**config.mk**
```make
export PLATFORM = ihp-sg13g2
export DESIGN_NAME = hazard_scoreboard_unit
export DESIGN_NICKNAME = d
export VERILOG_FILES = /design/src/rtl/hazard_scoreboard_unit.sv
export SDC_FILE = /design/constraint.sdc
export NUM_CORES = 1
export LEC_CHECK = 0
export BUFFER_PORTS_ARGS = -buffer_cell sg13g2_buf_2
export CORE_MARGIN = 18
export CORE_UTILIZATION = 47
export DETAILED_ROUTE_END_ITERATION = 16
export HOLD_SLACK_MARGIN = 0.1
export PLACE_DENSITY_LB_ADDON = 0.25
export SYNTH_ARGS = -nofsm -noshare
export SYNTH_HDL_FRONTEND = slang
export SYNTH_SLANG_ARGS = --single-unit
```
**constraint.sdc**
```tcl
create_clock -name clk -period 4.7 [get_ports clk]
set_input_delay 0.47 -clock clk [delete_from_list [all_inputs] [get_ports clk]]
set_output_delay 0.47 -clock clk [all_outputs]
set_load 0.03 [all_outputs]
```
**src/rtl/hazard_scoreboard_unit.sv**
```systemverilog
// hazard_scoreboard_unit
//   Hazard/forwarding controller for the 5-stage RV32 core. It tracks one
//   multi-cycle unit (mul/div) issued from EXE through a per-register pending
//   scoreboard and a latency countdown. It stalls on load-use, scoreboard RAW,
//   WAW and structural hazards, or on every RAW when forwarding is disabled. It
//   also counts stall cycles and drives the EXE operand-mux selects.
// Ports
//   clk, rst_n                     clock, asynchronous active-low reset
//   Branch_ID                      taken branch/jump resolved in ID
//   rs1use_ID, rs2use_ID           ID instruction reads rs1/rs2
//   rs1_ID, rs2_ID, rd_ID          ID register indices
//   RegWrite_ID, mc_op_ID          ID writes rd / ID is a multi-cycle op
//   rd_EXE, rs2_EXE                EXE destination / store-data source
//   RegWrite_EXE, DatatoReg_EXE, mem_w_EXE   EXE writes rd / is load / is store
//   rd_MEM, RegWrite_MEM, DatatoReg_MEM      MEM destination / writes rd / is load
//   PC_EN_IF .. reg_MW_EN          pipeline enables, stalls and flushes
//   forward_ctrl_A/B               00 regfile, 01 EXE ALU, 10 MEM ALU, 11 MEM load
//   forward_ctrl_ls                store data in EXE taken from MEM load data
//   mc_busy, mc_wb_valid, mc_rd    multi-cycle unit status
//   stall_count                    saturating stall-cycle counter
module hazard_scoreboard_unit #(
    parameter int unsigned NREG    = 32,
    parameter int unsigned RW      = 5,
    parameter int unsigned MC_LAT  = 4,
    parameter int unsigned FORWARD = 1,
    parameter int unsigned CNT_W   = 16
) (
    input  logic             clk,
    input  logic             rst_n,
    input  logic             Branch_ID,
    input  logic             rs1use_ID,
    input  logic             rs2use_ID,
    input  logic [RW-1:0]    rs1_ID,
    input  logic [RW-1:0]    rs2_ID,
    input  logic [RW-1:0]    rd_ID,
    input  logic             RegWrite_ID,
    input  logic             mc_op_ID,
    input  logic [RW-1:0]    rd_EXE,
    input  logic [RW-1:0]    rs2_EXE,
    input  logic             RegWrite_EXE,
    input  logic             DatatoReg_EXE,
    input  logic             mem_w_EXE,
    input  logic [RW-1:0]    rd_MEM,
    input  logic             RegWrite_MEM,
    input  logic             DatatoReg_MEM,
    output logic             PC_EN_IF,
    output logic             reg_FD_EN,
    output logic             reg_FD_stall,
    output logic             reg_FD_flush,
    output logic             reg_DE_EN,
    output logic             reg_DE_flush,
    output logic             reg_EM_EN,
    output logic             reg_EM_flush,
    output logic             reg_MW_EN,
    output logic [1:0]       forward_ctrl_A,
    output logic [1:0]       forward_ctrl_B,
    output logic             forward_ctrl_ls,
    output logic             mc_busy,
    output logic             mc_wb_valid,
    output logic [RW-1:0]    mc_rd,
    output logic [CNT_W-1:0] stall_count
);

    localparam int unsigned CW = $clog2(MC_LAT + 1);
    localparam logic [CW-1:0] CntLoad = CW'(MC_LAT);
    localparam logic [CW-1:0] CntOne  = CW'(1);

    logic [NREG-1:0]  pending_q, pending_d;
    logic [CW-1:0]    cnt_q, cnt_d;
    logic [RW-1:0]    mc_rd_q, mc_rd_d;
    logic [CNT_W-1:0] stall_count_q, stall_count_d;

    logic rd_a, rd_b;
    logic ex_a, ex_b, mem_a, mem_b;
    logic load_use, raw_nofwd, raw_pending, waw, struct_haz, stall, issue;

    // x0 is never a real source, so it can neither hazard nor forward.
    assign rd_a  = rs1use_ID & (rs1_ID != '0);
    assign rd_b  = rs2use_ID & (rs2_ID != '0);
    assign ex_a  = RegWrite_EXE & (rd_EXE == rs1_ID);
    assign ex_b  = RegWrite_EXE & (rd_EXE == rs2_ID);
    assign mem_a = RegWrite_MEM & (rd_MEM == rs1_ID);
    assign mem_b = RegWrite_MEM & (rd_MEM == rs2_ID);

    assign load_use    = DatatoReg_EXE & ((rd_a & ex_a) | (rd_b & ex_b));
    assign raw_nofwd   = (FORWARD == 0) &&
                         ((rd_a && (ex_a || mem_a)) || (rd_b && (ex_b || mem_b)));
    assign raw_pending = (rd_a & pending_q[rs1_ID]) | (rd_b & pending_q[rs2_ID]);
    assign waw         = RegWrite_ID & (rd_ID != '0) & pending_q[rd_ID];
    // The unit can accept a new op in its write-back cycle (cnt == 1).
    assign struct_haz  = mc_op_ID & (cnt_q > CntOne);
    assign stall       = load_use | raw_nofwd | raw_pending | waw | struct_haz;
    assign issue       = mc_op_ID & ~stall;

    assign PC_EN_IF     = ~stall;
    assign reg_FD_stall = stall;
    assign reg_DE_flush = stall;
    assign reg_FD_flush = ~stall & Branch_ID;
    assign reg_FD_EN    = 1'b1;
    assign reg_DE_EN    = 1'b1;
    assign reg_EM_EN    = 1'b1;
    assign reg_MW_EN    = 1'b1;
    assign reg_EM_flush = 1'b0;

    assign forward_ctrl_ls = mem_w_EXE & RegWrite_MEM & DatatoReg_MEM &
                             (rs2_EXE != '0) & (rd_MEM == rs2_EXE);

    // EXE result is younger than MEM, so it wins.
    always_comb begin
        forward_ctrl_A = 2'b00;
        forward_ctrl_B = 2'b00;
        if (FORWARD != 0) begin
            if (rd_a) begin
                if (ex_a)       forward_ctrl_A = 2'b01;
                else if (mem_a) forward_ctrl_A = DatatoReg_MEM ? 2'b11 : 2'b10;
            end
            if (rd_b) begin
                if (ex_b)       forward_ctrl_B = 2'b01;
                else if (mem_b) forward_ctrl_B = DatatoReg_MEM ? 2'b11 : 2'b10;
            end
        end
    end

    assign mc_busy     = (cnt_q != '0);
    assign mc_wb_valid = (cnt_q == CntOne);
    assign mc_rd       = mc_rd_q;
    assign stall_count = stall_count_q;

    always_comb begin
        cnt_d         = cnt_q;
        pending_d     = pending_q;
        mc_rd_d       = mc_rd_q;
        stall_count_d = stall_count_q;
        if (cnt_q != '0) cnt_d = cnt_q - CntOne;
        if (cnt_q == CntOne) pending_d[mc_rd_q] = 1'b0;
        // A new issue is applied after the write-back clear so it wins on the same rd.
        if (issue) begin
            cnt_d   = CntLoad;
            mc_rd_d = rd_ID;
            if (RegWrite_ID && (rd_ID != '0)) pending_d[rd_ID] = 1'b1;
        end
        if (stall && (stall_count_q != '1)) stall_count_d = stall_count_q + 1'b1;
    end

    always_ff @(posedge clk or negedge rst_n) begin
        if (!rst_n) begin
            pending_q     <= '0;
            cnt_q         <= '0;
            mc_rd_q       <= '0;
            stall_count_q <= '0;
        end else begin
            pending_q     <= pending_d;
            cnt_q         <= cnt_d;
            mc_rd_q       <= mc_rd_d;
            stall_count_q <= stall_count_d;
        end
    end

endmodule
```
Yosys cells after proc, flatten, opt, wreduce, memory -nomap -nowiden
Cells that the tools add are included.

Register bits: 56. Bits in latches: 0. Memory bits (writable): 0. ROM bits: 0. Input port bits: 42. Output and inout bits: 37. Word-level logic and storage cells: 81. Memories kept: 0.

Add/sub/neg operators: 2. Multiply operators: 0. Div/mod/pow operators: 0. Order comparisons: 7. Eq/ne operators: 7. Shift-type cells: 0. Mux-type cells: 22. Bitwise logic cells: 29. Reductions and logical operators: 10.

Operators with widths (number): 32-bit 2-to-1 mux (3); 32-bit AND (1); 32-bit NOT (1); 32-bit bitwise OR (1); 5-bit == test (5); 5-bit by 6-bit < comparator with 1-bit output, second input constant (4); 1-bit AND (20); 5-bit nonzero test (4); 16-bit by 1-bit adder with 16-bit output, second input constant (1); 16-bit != test, second input constant (1); 1-bit binary-select mux with 5-bit select (3); 2-bit 2-to-1 mux (6); 1-bit demux with 5-bit select (2); 5-bit by 1-bit greater-or-equal comparator with 1-bit output, second input constant (2); 1-bit 2-to-1 mux (6); 3-bit 2-to-1 mux (2); 1-bit bitwise OR (5); 1-bit logical AND (4); 3-bit by 1-bit == test with 1-bit output, second input constant (1); 3-bit by 1-bit greater-than comparator with 1-bit output, second input constant (1); 3-bit nonzero test (1); 3-bit by 1-bit subtractor with 3-bit output, second input constant (1); 2-bit nonzero test (1); 1-bit NOT (1).

Depth between registers and ports, before layout
Gate-level depths: netlist (run 1).

Word-level depth: 11. Mapped depth: 11. Mapped depth without buffers: 7.

Worst setup path after synthesis (run 1)
No wires, ideal clock.

Kind: input-to-output. From: input port rd_ID[0]. To: output port reg_FD_stall. Arrival: 2.049 ns. Required time: 4.230 ns. Slack: 2.181 ns. Cell stages on the path: 10. Buffers on the path: 3. Cells stage by stage: buf_4 -> buf_8 -> mux4_1 -> nand3_1 -> and4_1 -> a21oi_1 -> or4_1 -> nor2_1 -> inv_1 -> buf_1.

Word-level cells in the longest chain between the ends: 5. Elaborated cells between the ends (all ways): 7. Classes of those cells: 2 x mux; 4 x bitwise; 1 x reduce/logical.

Ends and longest elaborated chain: from (decl) (RTL line 35) `input logic [RW-1:0] rd_ID,`; 1-bit binary-select mux with 5-bit select / 5-bit nonzero test (equally long branches) (RTL line 89) `assign waw = RegWrite_ID & (rd_ID != '0) & pending_q[rd_ID];`; 1-bit 2-to-1 mux (implied by the code) / 1-bit AND (equally long branches) (RTL line 89); 1-bit AND * (RTL line 89); 1-bit bitwise OR * (2 in a row) (RTL line 92) `assign stall = load_use | raw_nofwd | raw_pending | waw | struct_haz;`; to (decl) (RTL line 48) `output logic reg_FD_stall,`.

Mark *: on every way between the ends. The rest lies on a longest branch, timed or not. The select of a mux whose other input is x is not followed.

Worst setup path in the final report (run 1)
From: input port rd_ID[0]. To: register pending_q[9].

Word-level cells in the longest chain between the ends: 8. Elaborated cells between the ends (all ways): 18. Classes of those cells: 2 x order compare; 6 x mux; 7 x bitwise; 3 x reduce/logical.

Ends and longest elaborated chain: 1-bit binary-select mux with 5-bit select / 5-bit nonzero test (equally long branches) (RTL line 89, 140); 1-bit 2-to-1 mux (implied by the code) / 1-bit AND (equally long branches) (RTL line 89); 1-bit AND (RTL line 89); 1-bit bitwise OR (2 in a row) (RTL line 92); 1-bit NOT (RTL line 93) `assign issue = mc_op_ID & ~stall;`; 1-bit AND (RTL line 93); 32-bit 2-to-1 mux * (RTL line 137) `if (issue) begin`; net pending_d[9] (RTL line 68) `logic [NREG-1:0] pending_q, pending_d;`; to (signal assigned) (RTL line 152) `pending_q <= pending_d;`; to (decl) (RTL line 68).

Mark *: on every way through the listed nets, which the timed path passes. The rest lies on a longest branch. The select of a mux whose other input is x is not followed. A chain may end at the register's enable or synchronous reset.

==> results of run 1 <==
## cell type report
cell class                      instances  area (um^2)
Fill cell                             857         7070
Multi-Input combinational cell        325         3920
Sequential cell                        56         2740
Timing Repair Buffer                  103          880
Clock buffer                            9          131
Inverter                               15         81.6
Tie cell                                5         36.3
## how the worst min path moves through the flow
| stage | from | to | slack (ns) | depth (start not counted) |
|---|---|---|---|---|
| floorplan | pending_q[0] | pending_q[0] | 0.27 | 2 |
| global placement | stall_count[5] | stall_count[5] | 0.28 | 1 |
| detailed placement | stall_count[9] | stall_count[9] | 0.28 | 1 |
| CTS | stall_count[5] | stall_count[5] | 0.30 | 1 |
| global route | stall_count[9] | stall_count[9] | 0.32 | 1 |
| finish | stall_count[9] | stall_count[9] | 0.30 | 1 |
## critical path, stage by stage
cell and delay (ns):
buf_2 0.09, buf_1 0.30, mux4_1 0.31, mux2_1 0.13
a221oi_1 0.14, a21oi_1 0.13, nor4_2 0.34, nand3_1 0.36
buf_1 0.20, buf_1 0.18, buf_1 0.19, o21ai_1 0.12
## synthesized netlist by cell type (6+ instances only)
| master | count |
|---|---|
| nand4_1 | 11 |
| buf_1 | 23 |
| buf_2 | 8 |
| dfrbpq_1 | 56 |
| nor2_1 | 18 |
| inv_1 | 15 |
| xor2_1 | 26 |
| xnor2_1 | 8 |
| mux2_1 | 17 |
| nand2b_1 | 9 |
| and2_1 | 6 |
| nand3_1 | 19 |
| a21oi_1 | 19 |
| nand2_1 | 55 |
| o21ai_1 | 71 |
| nor2b_1 | 8 |
| mux4_1 | 22 |
| nor3_1 | 9 |
## stage by stage
stage	hold slack (ns)	cells	worst slack [ns]
floorplan	0.273	441	2.18
global placement	0.280	504	1.74
detailed placement	0.281	504	1.63
CTS	0.299	513	1.86
global route	0.319	513	1.63
finish	0.295	513	1.84
## cell usage in the layout, fill, tap and decap left out, drive strengths merged, types with 6 or more instances in the layout
cell	instances
inv	15
dfrbpq	56
nor2	19
nor2b	8
mux2	17
nand2	55
nand3	19
mux4	22
nor4	6
xor2	26
nand4	11
nand2b	9
and2	6
buf	112
a21oi	19
nor3	9
o21ai	71
xnor2	8
## power by group
group	switching, mW	internal, mW	total, mW
Combinational	0.293	0.239	0.532
Clock	0.100	0.0708	0.171
Sequential	0.147	0.856	1.00
## kinds of logic after synthesis
logic type             synth area share (%)
XOR/XNOR                               6.88
AND/OR/NAND/NOR                        18.8
buffers and inverters                  6.93
other                                 0.202
AO/OA/AOI/OAI                          13.0
flip-flops                             38.2
multiplexers                           16.0
## sequential cells by signal (all words and copies together), names as in the netlist
| name | count |
|---|---|
| pending_q | 32 |
| stall_count | 16 |
| mc_rd | 5 |
| cnt_q | 3 |
## routing by layer
layer | routed length, um | global-route usage [%]
Metal2 | 7260 | 20.1
Metal3 | 7380 | 13.4
Metal4 | 830 | 0.195
Metal5 | 2 | 0
==> reports/results.tsv, run 1 <==
stage	metric	value	unit
clocking	ctsHoldBuffers	0	
worst_setup_path	worstPathArrival	2.96	ns
worst_setup_path	worstReg2RegStart	pending_q[3]	
finish	area_growth	8.60	%
sta	drv_slew	0	
detailed_routing	via_count	3543	
worst_setup_path	rr_endpoint	pending_q[9]	
sta	hold_violations	0	
yosys	synth-seq-cells	56	
sta	post-route-period-util	60.8	%
yosys	yosysUniqueCellTypes	32	
global_routing	grt_max_degree	9	
yosys	yosysSeqAreaShare	38.2	%
floorplanning	die_h	160	um
yosys	yosysTopAreaCellShare	38.2	%
sta	drv_fanout	0	
sta	setup_tns	0	ns
clocking	cts_resized	0	
finish	fin_util	52.4	%
worst_setup_path	r2r_slack	2.34	ns
detailed_routing	ant_nets	0	
yosys	syn_area_per_cell	16.4	um^2
yosys	syn_area	7170	um^2
place	dpl-instance-area	7660	um^2
global_routing	grt_pass1_vias	3682	
run_status	run_status	completed	
detailed_routing	drc	0	
power_and_ir_drop	total_power	1.71	mW
power_and_ir_drop	powerDensity	219	nW/um^2
detailed_routing	routedWlPerCell	30.2	um
global_routing	grt_pass1_wl	24200	um
sta	setup_viol	0	
clocking	clock-sinks	56	
global_routing	grt_overflow	0	
global_routing	grt_util_all_layers	8.21	%
yosys	synth_area_leaders	dfrbpq_1, mux4_1, o21ai_1, nand2_1, xor2_1	
sta	timing.slew.headroom	80.6	%
finish	fin_nets	557	
yosys	synth_flop_cell	dfrbpq_1	
clocking	h-tree-depth	3	
clocking	cts_buffers	9	
min_path	hp-class	register to register	
worst_setup_path	path_max_fanout	8	
power_and_ir_drop	p_leak	478	nW
place	place_congestion	0.549	
sta	max_freq	350	MHz
yosys	ys_warn_count	1	
worst_setup_path	startpoint	rd_ID[0]	
finish	layout-drive-gt1-share	16.4	%
sta	tightest_slew	0.488	ns
yosys	syn_inst	438	
clocking	tritoncts	built	
worst_setup_path	setup.worst_path.start_class	primary input	
floorplanning	core-area	14900	um^2
floorplanning	ioPinCount	79	
detailed_routing	drtPass1Iterations	4	
worst_setup_path	worstRegToRegCells	10	
place	port_buffers	73	
floorplanning	taps	0	
sta	rsz0062_at_grt	no	
clocking	cts_max_path_buffers	2	
floorplanning	initial_core_util	48.3	%
sta	fin_crit	2.86	ns
finish	final_cell_area	7790	um^2
detailed_routing	finalWirelength	15500	um
place	place_hpwl	12100	um
detailed_routing	routed_via_density	6.91	
clocking	clkLatencyLatePin	0.24	ns
clocking	cts_setup_buffers	0	
worst_setup_path	setup.worst_path.end_class	register	
finish	n_antenna_cell	0	
floorplanning	dieArea	25500	um^2
worst_setup_path	crit_required	4.80	ns
job	drv_cap	0	
floorplanning	die_w	160	um
floorplanning	num_rows	32	
yosys	yosysTopAreaCell	dfrbpq_1	
clocking	root_buffer	buf_4	
worst_setup_path	crit_type	primary input to register	
detailed_routing	detail_route.iter0.violations	237	
power_and_ir_drop	vdd_drop_max	2.19	mV
global_routing	antenna_found_initial	0	
worst_setup_path	endpoint	pending_q[9]	
clocking	clk_pin_slew	0.05	ns
sta	clock_skew	0.00793	ns
No activity file was read; power rests on OpenSTA's default activity.
==> inputs of run 2 (changes only) <==
==> constraint.sdc (replaced) <==
create_clock -name clk -period 2.5 [get_ports clk]
set_input_delay 0.25 -clock clk [delete_from_list [all_inputs] [get_ports clk]]
set_output_delay 0.25 -clock clk [all_outputs]
set_load 0.03 [all_outputs]
==> reports/results.tsv, run 2 (synthesis results as in run 1) <==
stage	metric	value	unit
clocking	root_buffer	buf_4	
run_status	run_status	completed	
finish	largest_reg_flops	32	
finish	mostFrequentLayoutCell	buf_2	
detailed_routing	ant_nets	0	
worst_setup_path	cpMaxStageDelayCell	or4_1	
finish	n_antenna_cell	0	
worst_setup_path	worstPathArrival	1.78	ns
clocking	h-tree-depth	3	
finish	layout-drive-gt1-share	17.1	%
sta	hold_violations	0	
power_and_ir_drop	total_power	3.22	mW
finish	fin_nets	560	
worst_setup_path	path_cells	buf_2 > buf_2 > mux4_1 > and3_1 > a221oi_1 > a21oi_1 > or4_1 > nor2_1 > and2_1 > buf_2	
power_and_ir_drop	powerDensity	411	nW/um^2
power_and_ir_drop	vdd_drop_max	4.28	mV
clocking	cts_max_path_buffers	2	
sta	setup_viol	0	
floorplanning	die_w	160	um
worst_setup_path	worstRegToRegCells	9	
job	drv_cap	0	
floorplanning	initial_core_util	48.3	%
sta	fin_crit	2.03	ns
sta	timing.slew.headroom	80.3	%
sta	tightest_slew	0.495	ns
detailed_routing	finalWirelength	15800	um
worst_setup_path	critPathMaxStageDelay	0.29	ns
global_routing	grt_util_all_layers	8.38	%
floorplanning	num_rows	32	
place	place_hpwl	12300	um
finish	fillerInstances	858	
detailed_routing	via_count	3537	
clocking	clkLatencyLatePin	0.24	ns
min_path	min-delay-start	rd_ID[3]	
clocking	ctsHoldBuffers	0	
floorplanning	dieArea	25500	um^2
min_path	min_to	mc_rd[3]	
sta	setup_tns	0	ns
clocking	clk_pin_slew	0.05	ns
sta	max_freq	493	MHz
sta	whs	0.218	ns
clocking	cts_setup_buffers	0	
global_routing	antenna_found_initial	0	
clocking	cts_resized	0	
detailed_routing	routedWlPerCell	30.5	um
worst_setup_path	setup.worst_path.end_class	primary output	
sta	drv_slew	0	
clocking	cts_buffers	9	
finish	top_register	pending_q	
min_path	hp-class	primary input to register	
floorplanning	taps	0	
min_path	whs_path_depth	2	
global_routing	grt_overflow	0	
clocking	tritoncts	built	
place	port_buffers	73	
floorplanning	die_h	160	um
sta	rsz0062_at_grt	no	
detailed_routing	drc	0	
finish	area_growth	9.08	%
floorplanning	core-area	14900	um^2
place	post-place-ws	0.285	ns
finish	layout_common_cells	buf_2, o21ai_1, dfrbpq_1	
power_and_ir_drop	p_leak	478	nW
floorplanning	ioPinCount	79	
worst_setup_path	crit_required	2.25	ns
worst_setup_path	setup.worst_path.start_class	primary input	
sta	post-route-period-util	81.1	%
finish	fin_util	52.6	%
worst_setup_path	r2r_slack	0.55	ns
detailed_routing	drtPass1Iterations	4	
sta	clock_skew	0.0103	ns
sta	setup_slack	0.473	ns
global_routing	grt_pass1_wl	24800	um
worst_setup_path	rr_endpoint	pending_q[15]	
worst_setup_path	crit_top_cell	buf_2	
place	place_congestion	0.543	
global_routing	grt_max_degree	9	
detailed_routing	detail_route.iter0.violations	221	
worst_setup_path	worstReg2RegStart	pending_q[19]	
worst_setup_path	crit_type	primary input to primary output	
sta	drv_fanout	0	
clocking	clock-sinks	56	
detailed_routing	routed_via_density	6.85	
worst_setup_path	path_max_fanout	7	
global_routing	grt_pass1_vias	3643	
[run 2: layout make-up]
| class | instances | area, um^2 | area share (%) |
|---|---|---|---|
| flip-flops and latches | 56 | 2740 | 35.1 |
| tie cells | 5 | 36.3 | 0.464 |
| repair buffers | 106 | 914 | 11.7 |
| inverters | 15 | 81.6 | 1.04 |
| clock buffers | 9 | 131 | 1.67 |
| multi-input cells | 325 | 3920 | 50.1 |
[run 2: worst max-delay path by stage]
stage / slack, ns / start / cells past startpoint / to
floorplan: 0.42 / rd_ID[0] / 10 / reg_FD_stall
global placement: 0.35 / rd_ID[0] / 11 / pending_q[13]
detailed placement: 0.28 / rd_ID[0] / 11 / mc_rd[0]
CTS: 0.46 / rd_ID[0] / 10 / reg_FD_flush
global route: 0.36 / rd_ID[0] / 10 / reg_FD_flush
finish: 0.47 / rd_ID[0] / 10 / reg_FD_flush
[run 2: critical path: cells and delay by family]
kind                   cells  cell delay [ns]
AO/OA/AOI/OAI              2             0.23
buffers and inverters      3             0.41
multiplexers               1             0.26
AND/OR/NAND/NOR            4             0.63
[run 2: stage by stage]
step / area (um^2) / instances
floorplan: 7200 / 441
global placement: 7690 / 507
detailed placement: 7690 / 507
CTS: 7830 / 516
global route: 7830 / 516
finish: 7830 / 516
[run 2: power by group]
| part | switching [mW] | internal (mW) |
|---|---|---|
| Combinational | 0.555 | 0.454 |
| Sequential | 0.272 | 1.61 |
| Clock | 0.192 | 0.133 |
[run 2: routing by layer]
metal	share of wire (%)	global-route usage, %	up-vias	routed length [um]
Metal5	0.20	0	-	31
Metal2	49	20.1	1662	7640
Metal3	48	14.0	106	7490
Metal4	3.7	0.107	4	590
Metal1	-	-	1765	-
==> inputs of run 3 (changes only) <==
==> constraint.sdc (replaced) <==
create_clock -name clk -period 1.68 [get_ports clk]
set_input_delay 0.168 -clock clk [delete_from_list [all_inputs] [get_ports clk]]
set_output_delay 0.168 -clock clk [all_outputs]
set_load 0.03 [all_outputs]
==> reports/results.tsv, run 3 (synthesis results as in run 1) <==
stage	metric	value	unit
sta	fin_crit	1.76	ns
finish	largest_reg_flops	32	
sta	timing.slew.headroom	81.8	%
clocking	clkLatencyLatePin	0.25	ns
clocking	clk_pin_slew	0.06	ns
sta	hold_violations	0	
detailed_routing	detail_route.iter0.violations	214	
sta	setup_viol	24	
floorplanning	num_rows	32	
floorplanning	die_h	160	um
clocking	h-tree-depth	3	
clocking	tritoncts	built	
detailed_routing	drc	0	
detailed_routing	routed_via_density	6.45	
power_and_ir_drop	p_leak	445	nW
global_routing	grt_pass1_vias	3715	
min_path	hp-class	primary input to async pin	
floorplanning	die_w	160	um
sta	clock_skew	0.00984	ns
finish	layout_common_cells	buf_2, o21ai_1, buf_1	
run_status	failed_checks	setup timing	
sta	max_freq	567	MHz
sta	tightest_slew	0.457	ns
worst_setup_path	crit_required	1.51	ns
detailed_routing	via_count	3666	
worst_setup_path	setup.worst_path.end_class	primary output	
sta	post-route-period-util	105	%
finish	fillerInstances	808	
clocking	clock-sinks	56	
place	dpl-instance-area	8170	um^2
global_routing	antenna_found_initial	0	
sta	drv_fanout	0	
sta	whs	0.151	ns
power_and_ir_drop	vdd_drop_max	9.23	mV
sta	setup_slack	-0.0826	ns
job	drv_cap	0	
global_routing	grt_max_degree	9	
run_status	run_status	complete, but fails checks	
detailed_routing	ant_nets	0	
finish	area_growth	20.2	%
global_routing	grt_pass1_wl	24900	um
finish	final_cell_area	8620	um^2
clocking	root_buffer	buf_4	
finish	layout-drive-gt1-share	21.8	%
floorplanning	taps	0	
floorplanning	ioPinCount	79	
worst_setup_path	crit_type	register to primary output	
detailed_routing	drtPass1Iterations	4	
clocking	cts_max_path_buffers	2	
sta	setup_tns	-0.616	ns
power_and_ir_drop	powerDensity	590	nW/um^2
worst_setup_path	path_max_fanout	3	
detailed_routing	routedWlPerCell	28.1	um
place	port_buffers	73	
finish	n_antenna_cell	0	
worst_setup_path	worstPathArrival	1.59	ns
sta	rsz0062_at_grt	yes	
finish	fin_nets	612	
global_routing	grt_overflow	0	
finish	mostFrequentLayoutCell	buf_2	
floorplanning	dieArea	25500	um^2
worst_setup_path	setup.worst_path.start_class	register	
floorplanning	initial_core_util	48.3	%
clocking	cts_buffers	9	
finish	top_register	pending_q	
floorplanning	core-area	14900	um^2
sta	drv_slew	0	
detailed_routing	finalWirelength	16000	um
worst_setup_path	r2r_slack	-0.04	ns
place	place_congestion	0.547	
place	place_hpwl	12600	um
global_routing	grt_util_all_layers	8.42	%
==> run 3: where the power goes <==
group,total (mW),internal (mW),switching [mW]
Clock,0.490,0.198,0.292
Sequential,2.75,2.41,0.341
Combinational,1.85,0.912,0.938
Total,5.09,3.52,1.57
==> run 3: path summary, 6_finish.rpt <==
path	cells past startpoint	endpoint	start
max reg2reg	11	pending_q[27]	pending_q[17]
max in group asynchronous	3	pending_q[15]	rst_n
min in group clk	3	mc_rd[2]	rd_ID[2]
max	9	PC_EN_IF	pending_q[17]
min	1	pending_q[26]	rst_n
min reg2reg	1	stall_count[9]	stall_count[9]
==> run 3: what timing repair did <==
item	in CTS	in global routing
setup endpoints to repair	12	43
hold endpoints to repair	0	0
gates resized for setup	15	22
setup buffers	3	6
pin swaps	6	37
hold buffers	0	0
==> run 3: cell type report <==
type                            instances  area, um^2  area share, %
Sequential cell                        56        2760           32.0
Multi-Input combinational cell        325        3940           45.7
Clock buffer                            9         131           1.51
Timing Repair Buffer                  158        1670           19.3
Inverter                               15        87.1           1.01
Tie cell                                5        36.3          0.421
==> run 3: metal layers <==
metal / vias up / GRT usage, % / part of all wire [%] / wire (um)
Metal1: 1869 / - / - / -
Metal2: 1714 / 20.1 / 49 / 7870
Metal4: 0 / 0.0710 / 2.8 / 451
Metal5: - / 0 / 0 / 0
Metal3: 83 / 14.1 / 48 / 7660
==> run 3: critical path, stage by stage (launching register included) <==
cell and delay [ns]:
dfrbpq_2 0.21, mux4_1 0.19, mux2_1 0.12, a221oi_1 0.18
a21oi_2 0.10, buf_1 0.08, or4_1 0.19, nor2_2 0.07
buf_2 0.10, buf_4 0.11
==> run 3: through the flow <==
stage                     std cells  total power [mW]  utilization, %  worst slack, ns
after detailed placement        550              4.44            55.0           -0.201
final                           568              5.09            58.0          -0.0826
after global placement          550              4.40            55.0           -0.130
after floorplan                 441              3.80               -          0.00735
after CTS                       562              4.97            56.4          -0.0938
after global routing            568              5.35            58.0           -0.196
